--- config.mk ---
export PLATFORM = ihp-sg13g2
export DESIGN_NAME = ex_multicycle_scheduler
export DESIGN_NICKNAME = d
export VERILOG_FILES = /design/src/rtl/ex_multicycle_scheduler.sv
export SDC_FILE = /design/constraint.sdc
export NUM_CORES = 1
export LEC_CHECK = 0
export ABC_AREA = 1
export BUFFER_PORTS_ARGS = -buffer_cell sg13g2_buf_2
export CORE_MARGIN = 20
export CORE_UTILIZATION = 45
export CTS_CLUSTER_SIZE = 5
export DETAILED_ROUTE_END_ITERATION = 6
export PLACE_DENSITY = 0.79
export SYNTH_ARGS = -nofsm -noshare
export SYNTH_HDL_FRONTEND = slang
export SYNTH_SLANG_ARGS = --single-unit
--- constraint.sdc ---
create_clock -name clk -period 1.9 [get_ports clk]
set_input_delay 0.57 -clock clk [delete_from_list [all_inputs] [get_ports clk]]
set_output_delay 0.57 -clock clk [all_outputs]
set_load 0.02 [all_outputs]
--- src/rtl/ex_multicycle_scheduler.sv ---
// Execute-stage scheduler for multicycle units (mul_div, atomic, fpu): starts one unit,
// holds the pipeline until it finishes, and guards the result with a watchdog.
module ex_multicycle_scheduler #(
    parameter int TIMEOUT_CYCLES = 64
) (
    input  logic       clk,
    input  logic       reset_n,
    input  logic       idex_valid,
    input  logic [2:0] idex_unit_req,
    input  logic [4:0] idex_rd,
    input  logic [4:0] ifid_rs1,
    input  logic [4:0] ifid_rs2,
    input  logic       flush,
    input  logic [2:0] unit_done,
    output logic [2:0] unit_start,
    output logic [2:0] unit_abort,
    output logic       hold_ex,
    output logic       stall_front,
    output logic       bubble_idex,
    output logic       busy,
    output logic       timeout_err
);

    typedef enum logic [1:0] {
        ST_IDLE  = 2'd0,
        ST_WAIT  = 2'd1,
        ST_DRAIN = 2'd2
    } state_t;

    localparam logic [7:0] TO_LAST = 8'(TIMEOUT_CYCLES - 1);

    state_t     state_reg, state_next;
    logic [7:0] cnt_reg, cnt_next;
    logic [2:0] unit_reg, unit_next;
    logic [4:0] rd_reg, rd_next;

    logic [2:0] req_sel;
    logic       accept_req;
    logic       done_hit;
    logic       hazard;

    logic [2:0] start_c, abort_c;
    logic       hold_c, stall_c, bubble_c, terr_c;

    // Fixed priority: mul_div over atomic over fpu.
    always_comb begin
        req_sel = 3'b000;
        if (idex_unit_req[0])      req_sel = 3'b001;
        else if (idex_unit_req[1]) req_sel = 3'b010;
        else if (idex_unit_req[2]) req_sel = 3'b100;
    end

    assign accept_req = idex_valid && (idex_unit_req != 3'b000) && !flush;
    assign done_hit   = |(unit_done & unit_reg);
    assign hazard     = (rd_reg != 5'd0) && ((rd_reg == ifid_rs1) || (rd_reg == ifid_rs2));

    always_ff @(posedge clk or negedge reset_n) begin
        if (!reset_n) begin
            state_reg <= ST_IDLE;
            cnt_reg   <= 8'd0;
            unit_reg  <= 3'b000;
            rd_reg    <= 5'd0;
        end else begin
            state_reg <= state_next;
            cnt_reg   <= cnt_next;
            unit_reg  <= unit_next;
            rd_reg    <= rd_next;
        end
    end

    always_comb begin
        state_next = state_reg;
        cnt_next   = cnt_reg;
        unit_next  = unit_reg;
        rd_next    = rd_reg;
        start_c    = 3'b000;
        abort_c    = 3'b000;
        hold_c     = 1'b0;
        stall_c    = 1'b0;
        bubble_c   = 1'b0;
        terr_c     = 1'b0;

        case (state_reg)
            ST_IDLE: begin
                if (accept_req) begin
                    start_c    = req_sel;
                    unit_next  = req_sel;
                    rd_next    = idex_rd;
                    cnt_next   = 8'd0;
                    hold_c     = 1'b1;
                    stall_c    = 1'b1;
                    state_next = ST_WAIT;
                end
            end
            ST_WAIT: begin
                // Flush outranks completion, completion outranks the watchdog.
                if (flush) begin
                    abort_c    = unit_reg;
                    state_next = ST_IDLE;
                end else if (done_hit) begin
                    stall_c    = hazard;
                    bubble_c   = hazard;
                    state_next = (rd_reg != 5'd0) ? ST_DRAIN : ST_IDLE;
                end else if (cnt_reg == TO_LAST) begin
                    abort_c    = unit_reg;
                    terr_c     = 1'b1;
                    state_next = ST_IDLE;
                end else begin
                    hold_c   = 1'b1;
                    stall_c  = 1'b1;
                    cnt_next = cnt_reg + 8'd1;
                end
            end
            ST_DRAIN: begin
                state_next = ST_IDLE;
                if (!flush) begin
                    stall_c  = hazard;
                    bubble_c = hazard;
                    // A pending hazard bubble takes precedence; the request is retried from IDLE.
                    if (accept_req && !hazard) begin
                        start_c    = req_sel;
                        unit_next  = req_sel;
                        rd_next    = idex_rd;
                        cnt_next   = 8'd0;
                        hold_c     = 1'b1;
                        stall_c    = 1'b1;
                        state_next = ST_WAIT;
                    end
                end
            end
            default: state_next = ST_IDLE;
        endcase
    end

    // Outputs are forced low for as long as reset is held, independent of inputs.
    assign unit_start  = reset_n ? start_c : 3'b000;
    assign unit_abort  = reset_n ? abort_c : 3'b000;
    assign hold_ex     = reset_n && hold_c;
    assign stall_front = reset_n && stall_c;
    assign bubble_idex = reset_n && bubble_c;
    assign timeout_err = reset_n && terr_c;
    assign busy        = reset_n && (state_reg != ST_IDLE);

endmodule
# Yosys cells after proc, flatten, opt, wreduce, memory -nomap -nowiden
# Cells that the tools add are included.
[classes] muxes=56 n_bitwise=1 add_sub_neg=1 multipliers=0 n_div=0 n_eq_ne=12 shift=0 reduce_logical=22 n_lt_le_gt_ge=0
[op_table] cell="8-bit 2-to-1 mux" count=6
[op_table] cell="3-bit 2-to-1 mux" count=15
[op_table] cell="8-bit case mux with 3 select lines" count=1
[op_table] cell="1-bit 2-to-1 mux" count=19
[op_table] cell="5-bit 2-to-1 mux" count=3
[op_table] cell="2-bit inequality test (second input constant)" count=6
[op_table] cell="3-bit case mux with 2 select lines" count=2
[op_table] cell="5-bit equality test" count=2
[op_table] cell="2-bit 2-to-1 mux" count=5
[op_table] cell="5-bit case mux with 2 select lines" count=1
[op_table] cell="1-bit logical AND" count=9
[op_table] cell="8-bit by 1-bit adder with 8-bit output (second input constant)" count=1
[op_table] cell="8-bit by 6-bit equality test with 1-bit output (second input constant)" count=1
[op_table] cell="7-bit AND reduction" count=1
[op_table] cell="1-bit case mux with 3 select lines" count=2
[op_table] cell="2-bit case mux with 3 select lines" count=1
[op_table] cell="3-bit nonzero test" count=2
[op_table] cell="5-bit nonzero test" count=1
[op_table] cell="4-bit inequality test (second input constant)" count=1
[op_table] cell="4-bit AND reduction" count=1
[op_table] cell="2-bit nonzero test" count=2
[op_table] cell="3-bit bitwise AND" count=1
[op_table] cell="3-bit OR reduction" count=1
[op_table] cell="2-bit by 1-bit equality test with 1-bit output (second input constant)" count=1
[op_table] cell="other kinds (6)" count=7
[totals] latch_bits=0 wordCells=96 regBits=18 ram_bits=0 romBits=0 memories=0 in_bits=25

# Longest topological paths before layout
# Gate-level depths: netlist (run 1).
[depth] ltp_word=9 mapped_depth=12 mapped_depth_nobuf=11

# Worst setup path after synthesis (run 1)
# Ideal clock, no wire load.
[synth_timing] kind="input to output" start="input ifid_rs2[0]" end="output unit_start[0]" path_stages=10 setup_slack_ps=-95 t_arrival_ps=1425 cell_sequence="xnor2_1 > nand2_1 > nor2_1 > nand2_1 > nand2_1 > nand3_1 > nand2_1 > buf_2 > buf_1 > nor3_1"
[synth_via] elab_chain_cells=9
[synth_lines] element="from (decl)" line_no="12" source="input logic [4:0] ifid_rs2,"
[synth_lines] element="5-bit equality test" line_no="55" source="assign hazard = (rd_reg != 5'd0) && ((rd_reg == ifid_rs1) || (rd_reg == ifid_rs2));"
[synth_lines] element="1-bit logical OR" line_no="55"
[synth_lines] element="1-bit logical AND" line_no="55"
[synth_lines] element="1-bit logical NOT" line_no="120" source="if (accept_req && !hazard) begin"
[synth_lines] element="1-bit logical AND" line_no="120"
[synth_lines] element="3-bit 2-to-1 mux" line_no="120"
[synth_lines] element="3-bit 2-to-1 mux" line_no="116" source="if (!flush) begin"
[synth_lines] element="3-bit case mux with 2 select lines" line_no="83" source="case (state_reg)"
[synth_lines] element="3-bit 2-to-1 mux" line_no="136" source="assign unit_start = reset_n ? start_c : 3'b000;"
[synth_lines] element="to (decl)" line_no="15" source="output logic [2:0] unit_start,"
# No other way between the ends.

# Final worst setup path (run 1)
[layout_timing] start="input ifid_rs1[3]" end="output hold_ex"
[layout_via] elab_chain_cells=9
[layout_lines] element="from (decl)" line_no="11" source="input logic [4:0] ifid_rs1,"
[layout_lines] element="5-bit equality test" line_no="55"
[layout_lines] element="1-bit logical OR" line_no="55"
[layout_lines] element="1-bit logical AND" line_no="55"
[layout_lines] element="1-bit logical NOT" line_no="120"
[layout_lines] element="1-bit logical AND" line_no="120"
[layout_lines] element="1-bit 2-to-1 mux" line_no="120"
[layout_lines] element="1-bit 2-to-1 mux" line_no="116"
[layout_lines] element="1-bit case mux with 3 select lines" line_no="83"
[layout_lines] element="1-bit logical AND" line_no="138" source="assign hold_ex = reset_n && hold_c;"
[layout_lines] element="to (decl)" line_no="17" source="output logic hold_ex,"
# No other way between the ends.

==> flow_summary.toml, run 1 <==
[job]
cap_violations = 0

[sta]
fin_tns_setup_ps = -64.5
skew_ps = 9.96
max_slew.worst_pin.slew_ps = 227
min_period_over_period_pct = 102
fin_crit_ps = 1930
rsz0062_at_grt = "true"
timing_hold_violations_final = 0
drv_slew = 0
holdWs_ps = 319
fmax_ghz = 0.517
slew-limit-headroom_pct = 90.9
setup_viol = 4
fin_ws_ps = -32.7
fanout_violations = 0

[cts]
clk_pin_slew_ps = 60
cts_buffers = 5
clock-root-buffer = "buf_2"
clkLatencyLatePin_ps = 200
h-tree-depth = 2
hold_buffers = 0
cts_tree = "built"
clock-sinks = 18
clk_path_buf_depth = 2

[place]
port_buffers = 35
placed_area_sq_um = 2510
dpl.hpwl_um = 3900
gp_congestion = 0.577
dp_cells = 209

[pwr]
power_frac_comb_pct = 20.5
vdd_drop_max_mv = 5.13
intPower_w = 0.000711
swShare_pct = 23.9
pwr-share-clk_pct = 15.6
seq_power_share_pct = 63.9
switchingPower_w = 0.000224
p_leak_nw = 115
p_per_area_nw_per_um2 = 335

[synth]
synth_comb_area_leader = "simple AND/OR/NAND/NOR gates"
synth_compound_area_share_pct = 5.19
muxShareOfSynthArea_pct = 0
ys.flop_type = "dfrbpq_1"
synthSimpleGateAreaFrac_pct = 39.9
synthCells = 164
syn-num-nets = 189
syn_area_per_cell_sq_um = 12.8
synth_xor_area_share_pct = 6.22
syn-cell-area_sq_um = 2100
ys_warn_count = 1
synth_seq_area_share_pct = 42.0
ys_ff_latch = 18
ys_types = 20

[worst_setup_path]
critPathKind = "input pin to primary output"
crit_start = "ifid_rs1[3]"
slowest_stage = "nand3_1"
crit_buf_inv = 2
end_kind = "primary output"
worstPathCellList = "buf_2 -> nand2_1 -> nand2_1 -> nor2_1 -> nand3_1 -> nand2_2 -> nand3_1 -> nand2_2 -> a21oi_2 -> buf_8"
cp_max_fo = 6
cp.arrival_ps = 1360
cp.required_ps = 1330
r2r_start = "rd_reg[3]"
crit_family = "simple AND/OR/NAND/NOR gates"
max_stage_delay_ps = 120
cp-start-kind = "input pin"

[route]
dr_wl_metal4_um = 398
num_vias = 1280
drtAntennaViolNets = 0
drt-pass1-iter-count = 4
routed_wl_um = 5050
detail_route.vias_per_cell = 5.71
route.detailed.drc = 0
routedWlPerCell_um = 22.5
dr_wl_metal3_um = 1970
wl_metal2_um = 2680
drt-initial-drc-count = 101

[floorplanning]
core_area_sq_um = 4350
die_x_um = 108
dieArea_sq_um = 11700
rows = 17
start_util_pct = 48.3
tap_cells = 0
die_h_um = 108
num_io_pins = 36

[cells_and_area]
layout-drive-gt1-share_pct = 31.7
design_area_sq_um = 2790
final_util_pct = 64.1
final_common_cell = "buf_2"
layout_common_cells = "buf_2 (37), nand2_1 (33), inv_1 (22)"
fin_cells = 224
nNetsFinal = 249
synthToLayoutAreaGrowth_pct = 32.8
largest_reg_flops = 8
diodes = 0

[global_route]
grtUsageTotal_pct = 5.87
grt_max_degree = 9
grt_first_pass_wirelength_um = 7570
grt-ovfl-total = 0
antenna_found_initial = 0
grt_pass1_vias = 1233

[hold_path]
min_from = "unit_reg[0]"
holdCritPathClass = "flip-flop to flip-flop"

[run_status]
status = "finished, violations left"
violations = "negative setup slack"
-- cell families after synthesis --
group / after synthesis
flip-flops: 18
AND/OR/NAND/NOR: 101
AO/OA/AOI/OAI: 12
XOR/XNOR: 9
buffers and inverters: 24
-- through the flow --
| stage | worst slack (ps) | power [W] |
|---|---|---|
| finish | -32.7 | 0.000935 |
| detailed placement | -60.5 | 0.000763 |
| global placement | -0.156 | 0.000755 |
| floorplan | 3.69 | 0.000699 |
| CTS | 1.84 | 0.000902 |
| global route | -118 | 0.000976 |
-- timing repair --
item	4_1_cts	5_1_grt
cloned	0	0
setup buffers	3	6
pin swaps	2	11
setup endpoints to repair	8	10
gates resized for setup	2	22
-- power by group through the flow --
stage | Combinational [W] | Clock (W) | Sequential [W]
final | 0.000192 | 0.000146 | 0.000597
after floorplan | 0.000103 | 0 | 0.000596
after detailed placement | 0.000159 | 0 | 0.000604
after CTS | 0.000160 | 0.000145 | 0.000597
after global placement | 0.000153 | 0 | 0.000602
after global routing | 0.000213 | 0.000162 | 0.000601
-- layer usage --
| metal | GRT usage, % | share of wire (%) |
|---|---|---|
| Metal2 | 15.7 | 53 |
| Metal3 | 8.40 | 39 |
| Metal4 | 0.405 | 7.9 |
| Metal5 | 0 | 0 |
-- tightest hold or removal path, cell delays in order, from the launching register on --
cell and delay [ps]:
dfrbpq_1 200, nand2_1 50, o21ai_1 40
-- cell type report --
cell class	count	area [sq um]
clock inverters	2	10.9
repair buffers	56	552
inverters	21	116
multi-input cells	122	1180
flip-flops and latches	18	885
clock buffers	5	45.4
fillers	229	1560
-- worst paths after layout --
kind | to | slack (ps) | depth (start not counted)
max | hold_ex | -30 | 10
min | unit_reg[0] | 320 | 2
max reg2reg | cnt_reg[3] | 370 | 12
min reg2reg | unit_reg[0] | 320 | 2
max in group asynchronous | rd_reg[0] | 740 | 3
min in group asynchronous | unit_reg[0] | 590 | 1
-- cells in the mapped netlist, types with 2 or more instances --
library cell	count	share of area, %
nand2_2	5	2.6
nor2b_1	2	0.86
o21ai_1	5	2.2
xor2_1	5	3.5
buf_1	2	0.69
nand2_1	38	13
inv_1	20	5.2
nand3b_1	2	1.2
a21oi_1	7	3.0
nor3_1	18	7.8
xnor2_1	4	2.8
nor2_1	19	6.6
nand3_1	13	5.6
dfrbpq_1	18	42
Power figures use the tool's default switching activity.
==> run 2: changes to the inputs <==
--- a/config.mk
+++ b/config.mk
@@ -11,7 +11,8 @@
 export CORE_UTILIZATION = 45
 export CTS_CLUSTER_SIZE = 5
 export DETAILED_ROUTE_END_ITERATION = 6
-export PLACE_DENSITY = 0.79
+export PLACE_DENSITY = 0.72
+export SKIP_CTS_REPAIR_TIMING = 1
 export SYNTH_ARGS = -nofsm -noshare
 export SYNTH_HDL_FRONTEND = slang
 export SYNTH_SLANG_ARGS = --single-unit
==> flow_summary.toml, run 2 (synthesis results as in run 1) <==
[run_status]
status = "finished, violations left"
violations = "negative setup slack"

[sta]
fin_crit_ps = 1940
rsz0062_at_grt = "true"
timing_hold_violations_final = 0
slew-limit-headroom_pct = 90.5
fmax_ghz = 0.516
setup_viol = 7
drv_slew = 0
fanout_violations = 0
max_slew.worst_pin.slew_ps = 239
fin_ws_ps = -36.9
min_period_over_period_pct = 102
skew_ps = 11.1

[cts]
h-tree-depth = 2
clock-root-buffer = "buf_2"
clkLatencyLatePin_ps = 190
clk_path_buf_depth = 2
cts_tree = "built"
clk_pin_slew_ps = 60
cts_buffers = 5
clock-sinks = 18

[route]
drtAntennaViolNets = 0
route.detailed.drc = 0
num_vias = 1262
routed_wl_um = 4890
drt-initial-drc-count = 102
routedWlPerCell_um = 21.3
drt-pass1-iter-count = 4
detail_route.vias_per_cell = 5.51

[floorplanning]
dieArea_sq_um = 11700
die_h_um = 108
start_util_pct = 48.3
die_x_um = 108
num_io_pins = 36
tap_cells = 0
core_area_sq_um = 4350
rows = 17

[global_route]
use_metal4_pct = 0
grt_pass1_vias = 1199
grt_first_pass_wirelength_um = 7290
grt_use_metal2_pct = 14.9
grt-ovfl-total = 0
top_usage_layer = "Metal2"
grt_use_metal3_pct = 8.10
grt_max_degree = 9
antenna_found_initial = 0
grtUsageTotal_pct = 5.53

[pwr]
switchingPower_w = 0.000220
p_per_area_nw_per_um2 = 326
pwr-share-clk_pct = 15.2
seq_power_share_pct = 63.4
vdd_drop_max_mv = 1.99
p_leak_nw = 105
intPower_w = 0.000717
swShare_pct = 23.5
power_frac_comb_pct = 21.4

[cells_and_area]
largest_reg_flops = 8
nNetsFinal = 254
layout-drive-gt1-share_pct = 31.9
synthToLayoutAreaGrowth_pct = 37.1
diodes = 0
design_area_sq_um = 2880
final_util_pct = 66.2
final_common_cell = "buf_2"
layout_common_cells = "buf_2 (33), nand2_1 (31), buf_1 (25)"

[place]
gp_congestion = 0.546
placed_area_sq_um = 2530
port_buffers = 35
dpl.hpwl_um = 3690
post-place-ws_ps = -118

[hold_path]
holdCritPathClass = "flip-flop to flip-flop"
min_to = "cnt_reg[5]"
hold_path_depth = 2
min_from = "cnt_reg[5]"

[worst_setup_path]
cp.arrival_ps = 1370
critPathKind = "flip-flop to primary output"
rrSetupSlack_ps = 340
cp_max_fo = 4
cp.required_ps = 1330
r2r_cells = 14
crit_start = "cnt_reg[0]"
r2r_end = "cnt_reg[0]"
cp-start-kind = "flip-flop"
end_kind = "primary output"
r2r_start = "rd_reg[0]"

[job]
cap_violations = 0
run 2: worst max-delay path, stage by stage, from the launching register on:
cell,delay (ps)
dfrbpq_2,200
nand2_2,50
inv_2,40
nand2_2,60
nor2b_2,80
nand2_2,80
nor2_2,90
nand3b_1,180
nor2b_1,120
nor2_2,90
nor3_2,80
buf_2,130
run 2: power by group through the flow:
stage / combinational (W) / sequential (W) / clock (W)
3_5_place_dp: 0.000164 / 0.000604 / 0
2_1_floorplan: 0.000103 / 0.000596 / 0
5_1_grt: 0.000223 / 0.000598 / 0.000164
3_3_place_gp: 0.000156 / 0.000602 / 0
4_1_cts: 0.000165 / 0.000595 / 0.000146
6_report: 0.000201 / 0.000595 / 0.000142
run 2: cell type report:
cell class | count | area, sq um
multi-input combinational | 122 | 1180
timing repair buffer | 61 | 637
fill | 250 | 1470
inverter | 21 | 118
clock buffer | 5 | 45.4
sequential | 18 | 885
clock inverter | 2 | 10.9
run 2: stage by stage:
stage / power (W) / std cells / hold WS [ps] / setup TNS [ps]
after detailed placement: 0.000768 / 210 / 305 / -713
after global placement: 0.000759 / 210 / 299 / -169
after global routing: 0.000985 / 229 / 348 / -924
after CTS: 0.000906 / 217 / 325 / -756
after floorplan: 0.000699 / 164 / 278 / 0
final: 0.000938 / 229 / 322 / -155
run 2: worst max-delay path by stage:
stage                    endpoint  slack [ps]  cells after the start
detailed placement  unit_start[2]        -120                     10
global placement    unit_start[1]         -50                     10
finish              unit_abort[0]         -40                     11
global route        unit_abort[0]        -150                     11
floorplan                 hold_ex           4                     10
CTS                 unit_start[2]        -140                     10
run 2: metal layers:
metal   part of all wire, %  wire length [um]
Metal3                   41              2000
Metal4                  3.7               181
Metal2                   55              2710
Metal5                    0                 0
